File: src/rtl/bubble_host_reader_if.sv
`default_nettype none
// ============================================================================
// Module   : bubble_host_reader_if
// Brief    : Request handshake, emulator control and read-data bundle
// Revision : 1.0
// ============================================================================
interface bubble_host_reader_if;
  logic       req_valid;
  logic       req_ready;
  logic       req_bootloop;
  logic       bubble_shift_enable;
  logic       replicator_enable;
  logic       bootloop_enable;
  logic       bubble_out_odd;
  logic       bubble_out_even;
  logic [7:0] data_out;
  logic       data_valid;
  logic       page_done;
  logic       busy;

  modport master (
    input  req_valid, req_bootloop, bubble_out_odd, bubble_out_even,
    output req_ready, bubble_shift_enable, replicator_enable, bootloop_enable,
           data_out, data_valid, page_done, busy
  );

  modport slave (
    output req_valid, req_bootloop, bubble_out_odd, bubble_out_even,
    input  req_ready, bubble_shift_enable, replicator_enable, bootloop_enable,
           data_out, data_valid, page_done, busy
  );
endinterface
`default_nettype wire

File: src/rtl/bubble_host_reader.sv
`default_nettype none
// ============================================================================
// Module   : bubble_host_reader
// Brief    : Page-access waveform sequencer that samples and packs emulator data
// Revision : 1.0
// ============================================================================
module bubble_host_reader #(
  parameter int REPL_DELAY    = 500,
  parameter int REPL_WIDTH    = 341,
  parameter int SHIFT_HOLD    = 336992,
  parameter int SAMPLE_OFFSET = 64,
  parameter int BIT_PERIOD    = 1000,
  parameter int PAGE_PAIRS    = 256,
  parameter int GAP_CYCLES    = 37500
) (
  input logic                  master_clock,
  input logic                  power_good,
  bubble_host_reader_if.master bus
);

  localparam int c_MAX_A    = (REPL_DELAY > REPL_WIDTH) ? REPL_DELAY : REPL_WIDTH;
  localparam int c_MAX_B    = (SHIFT_HOLD > GAP_CYCLES) ? SHIFT_HOLD : GAP_CYCLES;
  localparam int c_CNT_MAX  = (c_MAX_A > c_MAX_B) ? c_MAX_A : c_MAX_B;
  localparam int c_CNT_W    = $clog2(c_CNT_MAX + 1);
  localparam int c_TICK_MAX = (SAMPLE_OFFSET > BIT_PERIOD) ? SAMPLE_OFFSET : BIT_PERIOD;
  localparam int c_TICK_W   = $clog2(c_TICK_MAX + 1);
  localparam int c_PAIR_W   = $clog2(PAGE_PAIRS + 1);

  localparam logic [c_CNT_W-1:0]  c_LEAD_END   = c_CNT_W'(REPL_DELAY - 1);
  localparam logic [c_CNT_W-1:0]  c_REPL_END   = c_CNT_W'(REPL_WIDTH - 1);
  localparam logic [c_CNT_W-1:0]  c_HOLD_END   = c_CNT_W'(SHIFT_HOLD);
  localparam logic [c_CNT_W-1:0]  c_GAP_END    = c_CNT_W'(GAP_CYCLES - 1);
  localparam logic [c_TICK_W-1:0] c_TICK_FIRST = c_TICK_W'(SAMPLE_OFFSET);
  localparam logic [c_TICK_W-1:0] c_TICK_NEXT  = c_TICK_W'(BIT_PERIOD - 1);
  localparam logic [c_PAIR_W-1:0] c_PAIRS      = c_PAIR_W'(PAGE_PAIRS);
  localparam logic [c_PAIR_W-1:0] c_PAIR_LAST  = c_PAIR_W'(PAGE_PAIRS - 1);

  generate
    if (SAMPLE_OFFSET + (PAGE_PAIRS - 1) * BIT_PERIOD >= SHIFT_HOLD) begin : g_bad_sample_window
      $error("bubble_host_reader: last sample falls at or after shift release");
    end
  endgenerate

  typedef enum logic [2:0] {
    S_IDLE = 3'd0,
    S_LEAD = 3'd1,
    S_REPL = 3'd2,
    S_HOLD = 3'd3,
    S_GAP  = 3'd4
  } state_t;

  state_t               r_state;
  state_t               w_state_next;
  logic [c_CNT_W-1:0]   r_cnt;
  logic [c_CNT_W-1:0]   w_cnt_next;
  logic                 w_accept;

  logic                 r_odd_meta, r_odd_sync;
  logic                 r_even_meta, r_even_sync;
  logic [c_TICK_W-1:0]  r_tick;
  logic [c_PAIR_W-1:0]  r_pair;
  logic [1:0]           r_slot;
  logic [7:0]           r_byte;
  logic [7:0]           w_byte_new;
  logic                 w_sample;
  logic                 w_emit;

  logic                 r_req_ready;
  logic                 r_shift_n;
  logic                 r_repl_n;
  logic                 r_boot;
  logic                 r_busy;
  logic                 r_page_done;
  logic                 r_data_valid;
  logic [7:0]           r_data_out;

  always_comb begin
    w_state_next = r_state;
    w_cnt_next   = r_cnt + 1'b1;
    w_accept     = 1'b0;
    case (r_state)
      S_IDLE: begin
        w_cnt_next = '0;
        if (bus.req_valid && r_req_ready) begin
          w_accept     = 1'b1;
          w_state_next = S_LEAD;
        end
      end
      S_LEAD: if (r_cnt == c_LEAD_END) begin
        w_state_next = S_REPL;
        w_cnt_next   = '0;
      end
      S_REPL: if (r_cnt == c_REPL_END) begin
        w_state_next = S_HOLD;
        w_cnt_next   = '0;
      end
      // HOLD counter reads cycles elapsed since the replicator release.
      S_HOLD: if (r_cnt == c_HOLD_END) begin
        w_state_next = S_GAP;
        w_cnt_next   = '0;
      end
      S_GAP: if (r_cnt == c_GAP_END) begin
        w_state_next = S_IDLE;
        w_cnt_next   = '0;
      end
      default: begin
        w_state_next = S_IDLE;
        w_cnt_next   = '0;
      end
    endcase
  end

  always_ff @(posedge master_clock or negedge power_good) begin
    if (!power_good) begin
      r_state <= S_IDLE;
      r_cnt   <= '0;
    end else begin
      r_state <= w_state_next;
      r_cnt   <= w_cnt_next;
    end
  end

  // Outputs are registered from the next state so they are glitch-free.
  always_ff @(posedge master_clock or negedge power_good) begin
    if (!power_good) begin
      r_req_ready <= 1'b0;
      r_shift_n   <= 1'b1;
      r_repl_n    <= 1'b1;
      r_boot      <= 1'b0;
      r_busy      <= 1'b0;
      r_page_done <= 1'b0;
    end else begin
      r_req_ready <= (w_state_next == S_IDLE);
      r_shift_n   <= !((w_state_next == S_LEAD) || (w_state_next == S_REPL) ||
                       (w_state_next == S_HOLD));
      r_repl_n    <= (w_state_next != S_REPL);
      r_busy      <= (w_state_next != S_IDLE);
      r_page_done <= (w_state_next == S_GAP) && (w_cnt_next == c_GAP_END);
      if (w_accept) begin
        r_boot <= bus.req_bootloop;
      end else if (w_state_next == S_IDLE) begin
        r_boot <= 1'b0;
      end
    end
  end

  always_comb begin
    w_sample   = (r_state == S_HOLD) && (r_tick == '0) && (r_pair != c_PAIRS);
    w_byte_new = r_byte | ({6'b0, r_even_sync, r_odd_sync} << {r_slot, 1'b0});
    w_emit     = w_sample && ((r_slot == 2'd3) || (r_pair == c_PAIR_LAST));
  end

  always_ff @(posedge master_clock or negedge power_good) begin
    if (!power_good) begin
      r_odd_meta   <= 1'b0;
      r_odd_sync   <= 1'b0;
      r_even_meta  <= 1'b0;
      r_even_sync  <= 1'b0;
      r_tick       <= '0;
      r_pair       <= '0;
      r_slot       <= 2'd0;
      r_byte       <= 8'h00;
      r_data_valid <= 1'b0;
      r_data_out   <= 8'h00;
    end else begin
      r_odd_meta  <= bus.bubble_out_odd;
      r_odd_sync  <= r_odd_meta;
      r_even_meta <= bus.bubble_out_even;
      r_even_sync <= r_even_meta;

      if (r_state != S_HOLD) begin
        r_tick <= c_TICK_FIRST;
      end else if (w_sample) begin
        r_tick <= c_TICK_NEXT;
      end else if (r_tick != '0) begin
        r_tick <= r_tick - 1'b1;
      end

      // Emitting clears the byte so a short final byte is zero-filled above.
      if (w_accept) begin
        r_pair <= '0;
        r_slot <= 2'd0;
        r_byte <= 8'h00;
      end else if (w_sample) begin
        r_pair <= r_pair + 1'b1;
        r_slot <= w_emit ? 2'd0 : r_slot + 2'd1;
        r_byte <= w_emit ? 8'h00 : w_byte_new;
      end

      r_data_valid <= w_emit;
      if (w_emit) begin
        r_data_out <= w_byte_new;
      end
    end
  end

  assign bus.req_ready           = r_req_ready;
  assign bus.bubble_shift_enable = r_shift_n;
  assign bus.replicator_enable   = r_repl_n;
  assign bus.bootloop_enable     = r_boot;
  assign bus.busy                = r_busy;
  assign bus.page_done           = r_page_done;
  assign bus.data_valid          = r_data_valid;
  assign bus.data_out            = r_data_out;

endmodule
`default_nettype wire
File: src/flat_wrapper.sv
// flat-port wrapper written by rule: the top's interface ports become plain ports
module bubble_host_reader_flat 
#(
  parameter int REPL_DELAY    = 500,
  parameter int REPL_WIDTH    = 341,
  parameter int SHIFT_HOLD    = 336992,
  parameter int SAMPLE_OFFSET = 64,
  parameter int BIT_PERIOD    = 1000,
  parameter int PAGE_PAIRS    = 256,
  parameter int GAP_CYCLES    = 37500
)
  (master_clock, power_good, bus_req_valid, bus_req_bootloop, bus_bubble_out_odd, bus_bubble_out_even, bus_req_ready, bus_bubble_shift_enable, bus_replicator_enable, bus_bootloop_enable, bus_data_out, bus_data_valid, bus_page_done, bus_busy);
  bubble_host_reader_if bus_i ();
  input logic master_clock;
  input logic power_good;
  input wire logic [$bits(bus_i.req_valid)-1:0] bus_req_valid;
  input wire logic [$bits(bus_i.req_bootloop)-1:0] bus_req_bootloop;
  input wire logic [$bits(bus_i.bubble_out_odd)-1:0] bus_bubble_out_odd;
  input wire logic [$bits(bus_i.bubble_out_even)-1:0] bus_bubble_out_even;
  output wire logic [$bits(bus_i.req_ready)-1:0] bus_req_ready;
  output wire logic [$bits(bus_i.bubble_shift_enable)-1:0] bus_bubble_shift_enable;
  output wire logic [$bits(bus_i.replicator_enable)-1:0] bus_replicator_enable;
  output wire logic [$bits(bus_i.bootloop_enable)-1:0] bus_bootloop_enable;
  output wire logic [$bits(bus_i.data_out)-1:0] bus_data_out;
  output wire logic [$bits(bus_i.data_valid)-1:0] bus_data_valid;
  output wire logic [$bits(bus_i.page_done)-1:0] bus_page_done;
  output wire logic [$bits(bus_i.busy)-1:0] bus_busy;
  assign bus_i.req_valid = bus_req_valid;
  assign bus_i.req_bootloop = bus_req_bootloop;
  assign bus_i.bubble_out_odd = bus_bubble_out_odd;
  assign bus_i.bubble_out_even = bus_bubble_out_even;
  assign bus_req_ready = bus_i.req_ready;
  assign bus_bubble_shift_enable = bus_i.bubble_shift_enable;
  assign bus_replicator_enable = bus_i.replicator_enable;
  assign bus_bootloop_enable = bus_i.bootloop_enable;
  assign bus_data_out = bus_i.data_out;
  assign bus_data_valid = bus_i.data_valid;
  assign bus_page_done = bus_i.page_done;
  assign bus_busy = bus_i.busy;
  bubble_host_reader #(.REPL_DELAY(REPL_DELAY), .REPL_WIDTH(REPL_WIDTH), .SHIFT_HOLD(SHIFT_HOLD), .SAMPLE_OFFSET(SAMPLE_OFFSET), .BIT_PERIOD(BIT_PERIOD), .PAGE_PAIRS(PAGE_PAIRS), .GAP_CYCLES(GAP_CYCLES)) u_core (.master_clock(master_clock), .power_good(power_good), .bus(bus_i));
endmodule
File: config.mk
export PLATFORM = ihp-sg13g2
export DESIGN_NAME = bubble_host_reader_flat
export DESIGN_NICKNAME = d
export VERILOG_FILES = /design/src/rtl/bubble_host_reader_if.sv /design/src/rtl/bubble_host_reader.sv /design/src/flat_wrapper.sv
export SDC_FILE = /design/constraint.sdc
export NUM_CORES = 1
export LEC_CHECK = 0
export ABC_CLOCK_PERIOD_IN_PS = 2890
export BUFFER_PORTS_ARGS = -buffer_cell sg13g2_buf_2
export CAP_MARGIN = 10
export CORE_ASPECT_RATIO = 0.5
export CORE_UTILIZATION = 50
export CTS_CLUSTER_DIAMETER = 30
export DETAILED_ROUTE_END_ITERATION = 10
export GPL_TIMING_DRIVEN = 0
export PLACE_DENSITY_LB_ADDON = 0.1
export SLEW_MARGIN = 15
export SYNTH_ARGS = -nofsm -noshare
export SYNTH_HDL_FRONTEND = slang
export SYNTH_SLANG_ARGS = --single-unit
File: constraint.sdc
create_clock -name master_clock -period 2.89 [get_ports master_clock]
set_clock_uncertainty 0.05 [all_clocks]
set_input_delay 0.289 -clock master_clock [delete_from_list [all_inputs] [get_ports master_clock]]
set_output_delay 0.289 -clock master_clock [all_outputs]
set_load 0.01 [all_outputs]
-- Yosys cells after proc, flatten, opt, wreduce, memory -nomap -nowiden
Cells that the tools add are included.
- $add $sub $neg: 4
- bitwise gates (word level): 1
- shift operators: 1
- muxes and demuxes: 26
- reduce and logical (&&, ||, !) cells: 17
- equal/unequal tests: 18
- operators by type and width (operator ; number):
    19-bit two-way mux ; 4
    19-bit case mux with 4 select lines ; 1
    19-bit by 16-bit equality test with 1-bit output, second input constant ; 2
    19-bit by 9-bit equality test with 1-bit output, second input constant ; 2
    10-bit two-way mux ; 3
    8-bit two-way mux ; 3
    19-bit by 1-bit adder with 19-bit output, second input constant ; 1
    19-bit equality test, second input constant ; 1
    9-bit two-way mux ; 2
    3-bit two-way mux ; 5
    3-bit case mux with 5 select lines ; 1
    3-bit by 2-bit equality test with 1-bit output, second input constant ; 4
    10-bit logical NOT ; 1
    10-bit nonzero test ; 1
    10-bit by 1-bit subtractor with 10-bit output, second input constant ; 1
    9-bit by 1-bit adder with 9-bit output, second input constant ; 1
    9-bit by 8-bit equality test with 1-bit output, second input constant ; 1
    9-bit inequality test, second input constant ; 1
    8-bit bitwise OR ; 1
    2-bit by 3-bit left shift with 8-bit output ; 1
    3-bit by 1-bit equality test with 1-bit output, second input constant ; 2
    3-bit equality test, second input constant ; 2
    3-bit logical NOT ; 2
    2-bit two-way mux ; 3
    9 further kinds ; 21
- register bits after elaboration: 70
- output and inout bits: 15
- bits of input ports: 6

-- Logic depth before layout (Yosys ltp)
Gate-level depths: netlist of run 1.
- depth in word-level cells: 7
- depth in mapped cells: 9
- gate-level depth less buffers: 7

-- Least setup slack after synthesis of run 1
Ideal clock, no wire load.
- path type: register -> register
- start point: register u_core.r_cnt[5]
- end point: register u_core.r_page_done, in the netlist u_core.bus.page_done
- setup time: 0.135 ns
- required time: 2.705 ns
- path slack: 1.319 ns
- arrival time: 1.386 ns
- buffers on the path: 0
- cell stages (with the launch flop): 8
- clock period less this slack: 1.571 ns
- cells stage by stage: dfrbpq_1 -> nand4_1 -> or2_2 -> or4_2 -> a22oi_1 -> a21oi_2 -> or4_1 -> nor4_2
- cells in the longest elaborated chain, start to end: 5
- elaborated cells on any way between the ends: 18
- RTL lines (what ; RTL line ; RTL):
    start, declared ; bubble_host_reader.sv:54 ; logic [c_CNT_W-1:0] r_cnt;
    start signal, assigned ; bubble_host_reader.sv:119 ; r_cnt <= w_cnt_next;
    19-bit by 1-bit adder with 19-bit output (tied with other cells) ; bubble_host_reader.sv:79 ; w_cnt_next = r_cnt + 1'b1;
    19-bit two-way mux, on equally long branches ; - ;
    19-bit case mux with 4 select lines * ; bubble_host_reader.sv:81 ; case (r_state)
    net u_core.w_cnt_next[8] ; bubble_host_reader.sv:55 ; logic [c_CNT_W-1:0] w_cnt_next;
    19-bit by 16-bit equality test with 1-bit output * ; bubble_host_reader.sv:138 ; r_page_done <= (w_state_next == S_GAP) && (w_cnt_next == c_GAP_END);
    1-bit logical AND * ; bubble_host_reader.sv:138 ;
    end signal, assigned ; bubble_host_reader.sv:138 ;
    end, declared ; bubble_host_reader.sv:73 ; logic r_page_done;
Mark *: on every way through the listed nets, which the timed path passes. The rest lies on a longest branch.
A chain may end at the register's enable or synchronous reset.

-- Final worst setup path of run 1
- start point: register u_core.r_tick[0]
- end point: register u_core.r_data_out[6], in the netlist u_core.bus.data_out[6]
- cells in the longest elaborated chain, start to end: 4
- RTL lines (what ; RTL line ; RTL):
    start, declared ; bubble_host_reader.sv:60 ; logic [c_TICK_W-1:0] r_tick;
    start signal, assigned ; bubble_host_reader.sv:172 ; r_tick <= c_TICK_FIRST;
    start signal, assigned ; bubble_host_reader.sv:174 ; r_tick <= c_TICK_NEXT;
    start signal, assigned ; bubble_host_reader.sv:176 ; r_tick <= r_tick - 1'b1;
    10-bit logical NOT ; bubble_host_reader.sv:148 ; w_sample = (r_state == S_HOLD) && (r_tick == '0) && (r_pair != c_PAIRS);
    1-bit logical AND (2 in series) ; bubble_host_reader.sv:148 ;
    1-bit logical AND ; bubble_host_reader.sv:150 ; w_emit = w_sample && ((r_slot == 2'd3) || (r_pair == c_PAIR_LAST));
    end signal, assigned ; bubble_host_reader.sv:192 ; r_data_out <= w_byte_new;
    end, declared ; bubble_host_reader.sv:75 ; logic [7:0] r_data_out;
Every way passes these cells.

==> impl_metrics.py, run 1 <==
metrics = {
    "run_status": {
        "outcome": "finished with violations",
        "violations": "fanout limit",
    },
    "clock_network": {
        "cts_sinks": 70,
        "root_buffer": "buf_8",
        "post_cts_resize_count": 0,
        "clockBufferDepth": 2,
        "cts_made_buffers": 17,
        "h-tree-depth": 4,
        "cts_hold_buf": 0,
        "clk_pin_slew_worst_paths_ns": 0.03,
        "clk_latency_ns": 0.29,
        "cts_tree": "done",
        "cts_setup_buffers": 0,
    },
    "global_routing": {
        "grt_max_degree": 17,
        "grt_pass1_vias": 2816,
        "grt_pass1_wl_mm": 16.92,
        "antenna_found_initial": 0,
        "overflow": 0,
        "grt_usage_pct": 6.874,
    },
    "worst_setup_path": {
        "crit_path_max_fanout": 8,
        "path_cells": "nor3_1 > nand4_1 > nor3_2 > nand2b_1 > buf_1 > buf_2 > buf_1 > o21ai_1",
        "crit_buf_inv": 3,
        "arrival_ns": 2.04,
        "crit_type": "flip-flop to flip-flop",
        "worstPathRequired_ns": 3.00,
        "crit_top_cell": "buf_1",
        "crit_path_end_kind": "flip-flop",
        "cp_top_family": "simple AND/OR/NAND/NOR gates",
        "critPathSlowestCell": "nand4_1",
        "slowest_delay_ns": 0.38,
        "cp-start-kind": "flip-flop",
    },
    "synthesis": {
        "ys_types": 32,
        "synth_warnings": 1,
        "ys_ff_latch": 70,
        "syn_inst": 351,
        "seq_area_frac_synth_pct": 56.08,
        "syn-cell-area_mm2": 0.006115,
        "syn_nets": 357,
        "post_synth.cell_area_avg_um2": 17.42,
    },
    "finish": {
        "diodes": 0,
        "layout.cells.non_filler": 416,
        "drive_gt1_share_pct": 12.50,
        "layout.nets": 414,
        "syn_to_final_growth_pct": 18.40,
        "mostFrequentLayoutCell": "dfrbpq_1",
        "final_cell_mix": "dfrbpq_1, nor2_1, nand2_1",
        "design_area_mm2": 0.007239,
    },
    "die": {
        "io_pins": 21,
        "die_w_um": 191.4,
        "dieArea_mm2": 0.02166,
        "start_util_pct": 51.85,
        "core_area_mm2": 0.01179,
        "die-height_um": 113.2,
        "n_tap_cell": 0,
        "fp-row-count": 20,
    },
    "timing": {
        "tightest_slew_ns": 0.4270,
        "fin_crit_sh_pct": 66.58,
        "slew_headroom_pct": 82.97,
        "tns_ns": 0,
        "timing.final.ws_setup_ns": 0.9660,
        "fmax_mhz": 519.7,
        "setup_viol": 0,
        "drv_slew": 0,
        "rsz0062_at_grt": "no",
        "drv_fanout": 1,
        "period_needed_ns": 1.924,
        "hold_viol_final": 0,
    },
    "routing": {
        "vias": 2685,
        "firstDrtPassIters": 4,
        "via_per_inst": 6.454,
        "ant_nets": 0,
        "drc": 0,
        "wl_per_cell_um": 24.44,
        "drt-total-wl_mm": 10.17,
        "first_iter_violations": 137,
    },
    "power_and_ir_drop": {
        "p_leak_nw": 334.8,
        "switchingPower_w": 0.0003565,
        "p_comb_share_pct": 0.8,
        "pwr-share-clk_pct": 47.5,
        "intPower_w": 0.002121,
        "swShare_pct": 14.39,
        "max-vdd-ir-drop_uv": 5403,
        "pwr-share-seq_pct": 51.6,
        "power_density_mw_per_mm2": 342.2,
    },
    "job": {
        "max_cap_violations": 0,
    },
    "placed_design": {
        "preCtsSetupSlack_ns": 0.9382,
        "dpl_cell_area_mm2": 0.006419,
        "dp_hpwl_mm": 7.647,
        "io_buffers": 20,
        "gp_congestion": 0.4556,
        "placedCellCount": 388,
    },
    "hold_path": {
        "hp-class": "input port to flip-flop",
    },
}
==> state kept, by name, summed over array words and instances, names as in the netlist <==
| signal | cells |
|---|---|
| u_core.r_cnt | 19 |
| u_core.r_even_meta | 1 |
| u_core.r_pair | 9 |
| u_core.bus.data_valid | 1 |
| u_core.r_byte | 8 |
| u_core.bus.bubble_shift_enable | 1 |
| u_core.r_even_sync | 1 |
| u_core.bus.bootloop_enable | 1 |
| u_core.r_tick | 10 |
| u_core.r_odd_meta | 1 |
| u_core.bus.data_out | 8 |
| u_core.r_slot | 2 |
| u_core.r_odd_sync | 1 |
| u_core.bus.page_done | 1 |
| u_core.bus.busy | 1 |
| u_core.bus.req_ready | 1 |
| u_core.r_state | 3 |
| u_core.bus.replicator_enable | 1 |
==> stage by stage <==
stage / hold WS [ns] / power, W / utilization [%]
after floorplan: 0.1336 / 0.001291 / -
after global placement: 0.1342 / 0.001306 / 53.38
after detailed placement: 0.1342 / 0.001310 / 54.43
after CTS: 0.01732 / 0.002490 / 61.25
after global routing: 0.003346 / 0.002537 / 61.38
final: 0.03574 / 0.002478 / 61.38
==> kinds of logic (layout without fill, tap and decap cells) <==
group	after synthesis	in the layout	share of synthesized area (%)
xor gates and xnor gates	29	29	6.884
buffers and inverters	23	88	2.552
AOI/OAI and AO/OA	60	60	9.346
and+or+nand+nor	169	169	25.13
DFF	70	70	56.08
==> final cells by class <==
cell class	instances	area [µm²]
Clock buffer	17	749.3
Buffer	9	78.02
Multi-Input combinational cell	258	2529
Inverter	14	78.02
Timing Repair Buffer	38	321.1
Fill cell	581	4554
Sequential cell	70	3429
Clock inverter	10	54.43
==> path summary, 6_finish.rpt <==
path                                     start  slack, ns                           end  cells after the start
min in group asynchronous           power_good       0.26              u_core.r_tick[9]                      2
max in group asynchronous           power_good       1.97  u_core.bus.replicator_enable                      4
max reg2reg                   u_core.r_tick[0]       0.97        u_core.bus.data_out[6]                      8
min reg2reg                  u_core.r_odd_meta       0.14             u_core.r_odd_sync                      0
min                        bus_bubble_out_even       0.04            u_core.r_even_meta                      1
max                           u_core.r_tick[0]       0.97        u_core.bus.data_out[6]                      8
==> power groups by stage <==
stage / clock (W) / combinational [W] / sequential (W)
floorplan: 0 / 0.000000643 / 0.00129
global placement: 0 / 0.0000145 / 0.00129
detailed placement: 0 / 0.0000198 / 0.00129
CTS: 0.00119 / 0.0000200 / 0.00128
global route: 0.00124 / 0.0000227 / 0.00128
finish: 0.00118 / 0.0000201 / 0.00128
==> Yosys cell counts <==
library cell  instances  area share [%]
nor3_2                1            0.27
xor2_1               10             2.4
nand4_1              13             2.3
nand2b_1              8             1.2
nor2b_1               6            0.89
nand3_1              10             1.5
nor4_2                2            0.71
or4_2                 1            0.27
nor2_1               42             5.0
buf_1                 5            0.59
nor3_1               15             2.2
o21ai_1              28             4.2
and3_1                1            0.21
nand2_1              32             3.8
a22oi_1               2            0.35
buf_4                 1            0.24
a21oi_2               1            0.24
buf_2                 3            0.45
and4_1                4            0.95
or2_1                 5            0.74
a21o_1                5             1.0
nor4_1               11             2.0
and4_2                1            0.27
or2_2                 4            0.71
a21oi_1              24             3.6
inv_1                13             1.2
and2_1               10             1.5
or4_1                 2            0.47
dfrbpq_1             70              56
xnor2_1              19             4.5
nand3b_1              1            0.21
inv_2                 1            0.12
==> routing by layer <==
metal,GRT usage (%),routed length (µm),vias up
Metal5,0,0,-
Metal1,-,-,1395
Metal2,17.56,5360,1231
Metal3,10.77,4484,59
Metal4,0.04295,325,0
Note: power is estimated with default switching activity, not from simulation.
==> run 2: changes to the inputs <==
--- a/config.mk
+++ b/config.mk
@@ -5,7 +5,8 @@
 export SDC_FILE = /design/constraint.sdc
 export NUM_CORES = 1
 export LEC_CHECK = 0
-export ABC_CLOCK_PERIOD_IN_PS = 2890
+export ABC_AREA = 1
+export ABC_CLOCK_PERIOD_IN_PS = 1800
 export BUFFER_PORTS_ARGS = -buffer_cell sg13g2_buf_2
 export CAP_MARGIN = 10
 export CORE_ASPECT_RATIO = 0.5
==> constraint.sdc (replaced) <==
create_clock -name master_clock -period 1.8 [get_ports master_clock]
set_clock_uncertainty 0.05 [all_clocks]
set_input_delay 0.18 -clock master_clock [delete_from_list [all_inputs] [get_ports master_clock]]
set_output_delay 0.18 -clock master_clock [all_outputs]
set_load 0.01 [all_outputs]
==> impl_metrics.py, run 2 <==
metrics = {
    "run_status": {
        "outcome": "finished with violations",
        "violations": "fanout limit, setup timing",
    },
    "finish": {
        "design_area_mm2": 0.008228,
        "layout.nets": 560,
        "largest_reg_flops": 19,
        "diodes": 0,
        "final_cell_mix": "buf_1, inv_1, nand2_1",
        "top_regs": "u_core.r_cnt: 19 flops, u_core.r_tick: 10 flops, u_core.r_pair: 9 flops",
        "syn_to_final_growth_pct": 31.83,
        "mostFrequentLayoutCell": "buf_1",
        "drive_gt1_share_pct": 20.11,
        "regMostFlops": "u_core.r_cnt",
    },
    "synthesis": {
        "synth_top_cell_by_area": "dfrbpq_1",
        "seq_area_frac_synth_pct": 54.94,
        "syn_nets": 418,
        "synth_top_area_share_pct": 54.94,
        "yosysMostFrequentCell": "nand2_1",
        "synth_warnings": 1,
        "syn_inst": 412,
        "ys.flop_type": "dfrbpq_1",
        "ys_ff_latch": 70,
        "synth_commonest_cells": "nand2_1, dfrbpq_1, nor2_1",
        "post_synth.cell_area_avg_um2": 15.15,
        "yosys-top-cells-area": "dfrbpq_1, nand2_1, nor2_1, inv_1, nand3_1",
        "syn-cell-area_mm2": 0.006242,
        "ys_types": 26,
    },
    "routing": {
        "drt-total-wl_mm": 11.75,
        "ant_nets": 0,
        "drc": 0,
        "first_iter_violations": 216,
        "vias": 3201,
        "firstDrtPassIters": 4,
        "via_per_inst": 5.696,
        "wl_per_cell_um": 20.91,
    },
    "timing": {
        "period_needed_ns": 1.944,
        "fmax_mhz": 514.5,
        "timing.final.ws_setup_ns": -0.1437,
        "worst_hold_slack_ns": 0.02077,
        "drv_fanout": 1,
        "slew_headroom_pct": 89.67,
        "drv_slew": 0,
        "tightest_slew_ns": 0.2590,
        "fin_crit_sh_pct": 108.0,
        "setup_viol": 2,
        "rsz0062_at_grt": "yes",
        "hold_viol_final": 0,
    },
    "worst_setup_path": {
        "crit_type": "flip-flop to flip-flop",
        "critPathSlowestCell": "dfrbpq_2",
        "crit_top_cell": "buf_1",
        "crit_path_end_kind": "flip-flop",
        "cp-start-kind": "flip-flop",
        "slowest_delay_ns": 0.20,
        "arrival_ns": 2.05,
        "path_cells": "nor3_2 > nor2b_2 > buf_1 > buf_1 > buf_1 > buf_1 > buf_1 > buf_1 > buf_1 > buf_1 > buf_1 > buf_1 > buf_1 > buf_1 > buf_1 > buf_1 > buf_1 > buf_1 > xnor2_1 > nor3_1",
        "worstPathRequired_ns": 1.90,
        "crit_path_max_fanout": 4,
    },
    "global_routing": {
        "grt_usage_pct": 6.831,
        "grt_pass1_vias": 2932,
        "antenna_found_initial": 0,
        "overflow": 0,
        "grt_max_degree": 17,
        "grt_pass1_wl_mm": 17.04,
    },
    "die": {
        "dieArea_mm2": 0.02200,
        "n_tap_cell": 0,
        "core_area_mm2": 0.01190,
        "start_util_pct": 52.44,
        "die-height_um": 114.0,
        "io_pins": 21,
        "die_w_um": 193.0,
        "fp-row-count": 20,
    },
    "clock_network": {
        "cts_sinks": 70,
        "root_buffer": "buf_8",
        "clockBufferDepth": 2,
        "clk_latency_ns": 0.29,
        "cts_tree": "done",
        "clk_pin_slew_worst_paths_ns": 0.03,
        "cts_made_buffers": 17,
        "h-tree-depth": 4,
    },
    "placed_design": {
        "io_buffers": 20,
        "gp_congestion": 0.4501,
        "dpl_cell_area_mm2": 0.006525,
        "dp_hpwl_mm": 7.523,
    },
    "hold_path": {
        "hp-class": "input port to flip-flop",
    },
    "power_and_ir_drop": {
        "p_leak_nw": 289.1,
        "power_density_mw_per_mm2": 480.8,
        "max-vdd-ir-drop_uv": 15270,
        "finalPower_w": 0.003956,
    },
    "job": {
        "max_cap_violations": 0,
    },
}
==> run 2: cell types whose count changed after synthesis, moves of 8 or more <==
cell	previous run	this run
nand2_1	32	72
xor2_1	10	2
nand4_1	13	5
nor2_1	42	63
nor4_1	11	1
and2_1	10	0
nand3_1	10	28
o21ai_1	28	16
xnor2_1	19	8
inv_1	13	59
==> run 2: per-stage QoR <==
step	util, %	setup TNS [ns]	cells	setup slack (ns)
finish	69.13	-0.1679	562	-0.1437
global route	69.13	-2.160	562	-0.2955
CTS	63.13	0	490	0.001177
detailed placement	54.82	-3.853	446	-0.2511
global placement	53.96	-1.151	432	-0.1405
floorplan	-	0	412	0.1409
==> run 2: timing repair <==
action	in CTS	in global routing
setup buffers	15	74
pin swaps	9	27
resized for setup	9	49
hold endpoints to repair	2	0
hold buffers	2	0
endpoints found under the setup margin	26	28
==> run 2: cell families after synthesis <==
logic type,after synthesis,share of synthesized area [%]
AOI/OAI and AO/OA,43,6.483
xor gates and xnor gates,10,2.326
buffers and inverters,63,5.640
DFF,70,54.94
muxes,3,0.8721
and+or+nand+nor,223,29.74
==> run 2: cell type report <==
cell class                 instances  area [µm²]
inverter                          61       355.6
clock inverter                    10       54.43
sequential                        70        3442
fill                             567        3674
clock buffer                      17       749.3
buffer                             2       16.33
multi-input combinational        279        2613
timing repair buffer             123       997.9
==> run 2: report_power, final <==
group          internal, W  switching, W
clock network      0.00134      0.000545
logic           0.00000985     0.0000244
registers          0.00203    0.00000107
total              0.00339      0.000571
==> run 2: final timing paths <==
| check | from | endpoint | slack (ns) | cells past startpoint |
|---|---|---|---|---|
| worst max-delay path | u_core.r_tick[0] | u_core.r_tick[4] | -0.14 | 20 |
| worst min-delay path | bus_req_bootloop | u_core.bus.bootloop_enable | 0.02 | 3 |
| worst max register to register | u_core.r_tick[0] | u_core.r_tick[4] | -0.14 | 20 |
| worst min register to register | u_core.r_odd_meta | u_core.r_odd_sync | 0.14 | 0 |
| max in group asynchronous | power_good | u_core.r_tick[0] | 1.10 | 4 |
| min in group asynchronous | power_good | u_core.r_pair[0] | 0.36 | 3 |
==> run 2: per-layer routing <==
metal   wire, µm  track usage, %
Metal2      6271           17.32
Metal3      4865           10.70
Metal4       607          0.1481
Metal5         6               0
==> run 2: critical path: cells and delay by family (launching register included) <==
kind,cells,cell delay (ns)
buffers and inverters,16,1.17
AND/OR/NAND/NOR,3,0.34
XOR/XNOR,1,0.07
flip-flops,1,0.20
==> run 3: changes to the inputs <==
--- a/config.mk
+++ b/config.mk
@@ -7,14 +7,15 @@
 export LEC_CHECK = 0
 export ABC_AREA = 1
 export ABC_CLOCK_PERIOD_IN_PS = 1800
-export BUFFER_PORTS_ARGS = -buffer_cell sg13g2_buf_2
 export CAP_MARGIN = 10
 export CORE_ASPECT_RATIO = 0.5
-export CORE_UTILIZATION = 50
+export CORE_UTILIZATION = 38
 export CTS_CLUSTER_DIAMETER = 30
 export DETAILED_ROUTE_END_ITERATION = 10
+export DONT_BUFFER_PORTS = 1
 export GPL_TIMING_DRIVEN = 0
 export PLACE_DENSITY_LB_ADDON = 0.1
+export REMOVE_ABC_BUFFERS = 1
 export SLEW_MARGIN = 15
 export SYNTH_ARGS = -nofsm -noshare
 export SYNTH_HDL_FRONTEND = slang
==> impl_metrics.py, run 3 (same netlist as run 2, synthesis figures left out) <==
metrics = {
    "routing": {
        "vias": 3028,
        "first_iter_violations": 212,
        "firstDrtPassIters": 4,
        "via_per_inst": 5.546,
        "drt-total-wl_mm": 11.74,
        "wl_per_cell_um": 21.49,
        "wl_metal2_mm": 6.478,
        "ant_nets": 0,
        "drc": 0,
        "wl_metal3_mm": 4.933,
        "wl_metal4_um": 324,
    },
    "run_status": {
        "outcome": "finished with violations",
        "violations": "hold timing, fanout limit, setup timing",
    },
    "finish": {
        "drive_gt1_share_pct": 21.79,
        "mostFrequentLayoutCell": "buf_1",
        "syn_to_final_growth_pct": 33.63,
        "final-seq-area_mm2": 0.003453,
        "regMostFlops": "u_core.r_cnt",
        "largest_reg_flops": 19,
        "post-route-util_pct": 53.02,
        "diodes": 0,
        "final_cell_mix": "buf_1, inv_1, nand2_1",
        "design_area_mm2": 0.008341,
        "layout.nets": 544,
        "top_regs": "u_core.r_cnt: 19 flops, u_core.r_tick: 10 flops, u_core.r_pair: 9 flops",
        "multi_input_area_mm2": 0.002674,
        "fill_cells": 895,
    },
    "global_routing": {
        "antenna_found_initial": 0,
        "grt_usage_pct": 5.627,
        "grt_max_degree": 56,
        "grt_pass1_wl_mm": 17.70,
        "grt_pass1_vias": 2976,
        "overflow": 0,
    },
    "worst_setup_path": {
        "arrival_ns": 1.98,
        "slowest_delay_ns": 0.18,
        "crit_buf_inv": 16,
        "cp-start-kind": "flip-flop",
        "crit_path_end_kind": "flip-flop",
        "path_cells": "nor3_2 > buf_1 > nor2b_2 > buf_1 > buf_1 > buf_1 > buf_1 > buf_1 > buf_1 > buf_1 > buf_1 > buf_1 > buf_1 > buf_1 > buf_1 > buf_1 > buf_1 > buf_2 > xnor2_1 > nor3_1",
        "crit_top_cell": "buf_1",
        "critPathSlowestCell": "dfrbpq_2",
        "crit_type": "flip-flop to flip-flop",
        "cp_top_family": "buffers and inverters",
        "worstPathRequired_ns": 1.92,
        "crit_path_max_fanout": 2,
    },
    "die": {
        "start_util_pct": 39.67,
        "die_w_um": 216.2,
        "die-height_um": 125.6,
        "fp-row-count": 23,
        "dieArea_mm2": 0.02717,
        "core_area_mm2": 0.01573,
        "n_tap_cell": 0,
        "io_pins": 21,
    },
    "timing": {
        "setup_viol": 9,
        "drv_fanout": 1,
        "worst_hold_slack_ns": -0.04075,
        "tightest_slew_ns": 0.4673,
        "slew_headroom_pct": 81.36,
        "timing.final.ws_setup_ns": -0.06202,
        "hold_viol_final": 44,
        "period_needed_ns": 1.862,
        "drv_slew": 0,
        "fmax_mhz": 537.1,
        "fin_crit_sh_pct": 103.4,
        "rsz0062_at_grt": "yes",
    },
    "clock_network": {
        "cts_made_buffers": 17,
        "cts_tree": "done",
        "clockBufferDepth": 2,
        "h-tree-depth": 4,
        "clk_latency_ns": 0.30,
        "root_buffer": "buf_8",
        "cts_sinks": 70,
        "clk_pin_slew_worst_paths_ns": 0.03,
    },
    "placed_design": {
        "io_buffers": 0,
        "dpl_cell_area_mm2": 0.006240,
        "dp_hpwl_mm": 7.180,
        "gp_congestion": 0.4568,
    },
    "power_and_ir_drop": {
        "power_density_mw_per_mm2": 472.0,
        "finalPower_w": 0.003937,
        "max-vdd-ir-drop_uv": 8301,
        "p_leak_nw": 518.1,
    },
    "hold_path": {
        "hp-class": "input port to async pin",
    },
    "job": {
        "max_cap_violations": 0,
    },
}
==> run 3: cell types whose count changed in the layout (fill, tap and decap cells not counted), moves of 3 or more <==
cell | previous run | this run
buf_1 | 93 | 88
buf_2 | 27 | 5
buf_8 | 3 | 7
dfrbpq_1 | 63 | 57
dfrbpq_2 | 7 | 13
dlygate4sd3_1 | 2 | 7
nand2_1 | 64 | 61
nand2_2 | 11 | 14
nor2_1 | 48 | 42
nor2_2 | 19 | 25
nor2b_1 | 10 | 7
nor2b_2 | 4 | 7
==> run 3: stage by stage <==
| step | setup TNS [ns] | setup slack, ns | std cells | hold WS, ns |
|---|---|---|---|---|
| final | -0.2641 | -0.06202 | 546 | -0.04075 |
| after detailed placement | -6.434 | -0.5153 | 412 | 0.1342 |
| after floorplan | 0 | 0.05626 | 410 | 0.1336 |
| after CTS | -0.01240 | -0.01240 | 488 | 0.003454 |
| after global routing | -3.531 | -0.2206 | 546 | 0.007526 |
| after global placement | -3.158 | -0.2829 | 410 | 0.1345 |
==> run 3: where the power goes <==
group | internal [W] | total, W | switching, W
registers | 0.00203 | 0.00203 | 0.000000987
logic | 0.00000945 | 0.0000195 | 0.00000998
clock network | 0.00134 | 0.00188 | 0.000539
total | 0.00339 | 0.00394 | 0.000550
==> run 3: path summary, 6_finish.rpt <==
check                             startpoint                          to  slack [ns]  depth (start not counted)
min in group master_clock      bus_req_valid  u_core.bus.bootloop_enable        0.11                          2
max reg2reg                 u_core.r_tick[2]            u_core.r_tick[4]       -0.06                         20
min reg2reg                u_core.r_odd_meta           u_core.r_odd_sync        0.14                          0
max                         u_core.r_tick[2]            u_core.r_tick[4]       -0.06                         20
max in group asynchronous         power_good             u_core.r_cnt[2]        1.08                          2
min                               power_good        u_core.bus.req_ready       -0.04                          0
==> run 3: cell type report <==
| class | instances | area share [%] |
|---|---|---|
| Multi-Input combinational cell | 279 | 32.06 |
| Clock inverter | 10 | 0.6526 |
| Inverter | 61 | 4.372 |
| Timing Repair Buffer | 109 | 12.53 |
| Sequential cell | 70 | 41.40 |
| Clock buffer | 17 | 8.984 |
==> run 3: layer usage <==
metal   share of wire (%)  global-route usage [%]  vias to the layer above
Metal5                  0                       0                        -
Metal4                2.8                 0.06680                        0
Metal3                 42                   8.649                       54
Metal2                 55                   14.56                     1348
Metal1                  -                       -                     1626
==> run 3: worst register-to-register path, delay by kind of cell, from the launching register on <==
kind / cells / stage delay (ns)
xor+xnor: 1 / 0.06
buf+inv: 16 / 1.11
flops: 1 / 0.18
simple gates: 3 / 0.32
==> run 3: repair_timing <==
| action | 4_1_cts | 5_1_grt |
|---|---|---|
| endpoints found under the setup margin | 26 | 33 |
| setup buffers | 45 | 77 |
| hold endpoints to repair | 19 | 8 |
| pin swaps | 17 | 39 |
| hold buffers | 5 | 2 |
| gates resized for setup | 29 | 71 |
| cloned | 0 | 0 |
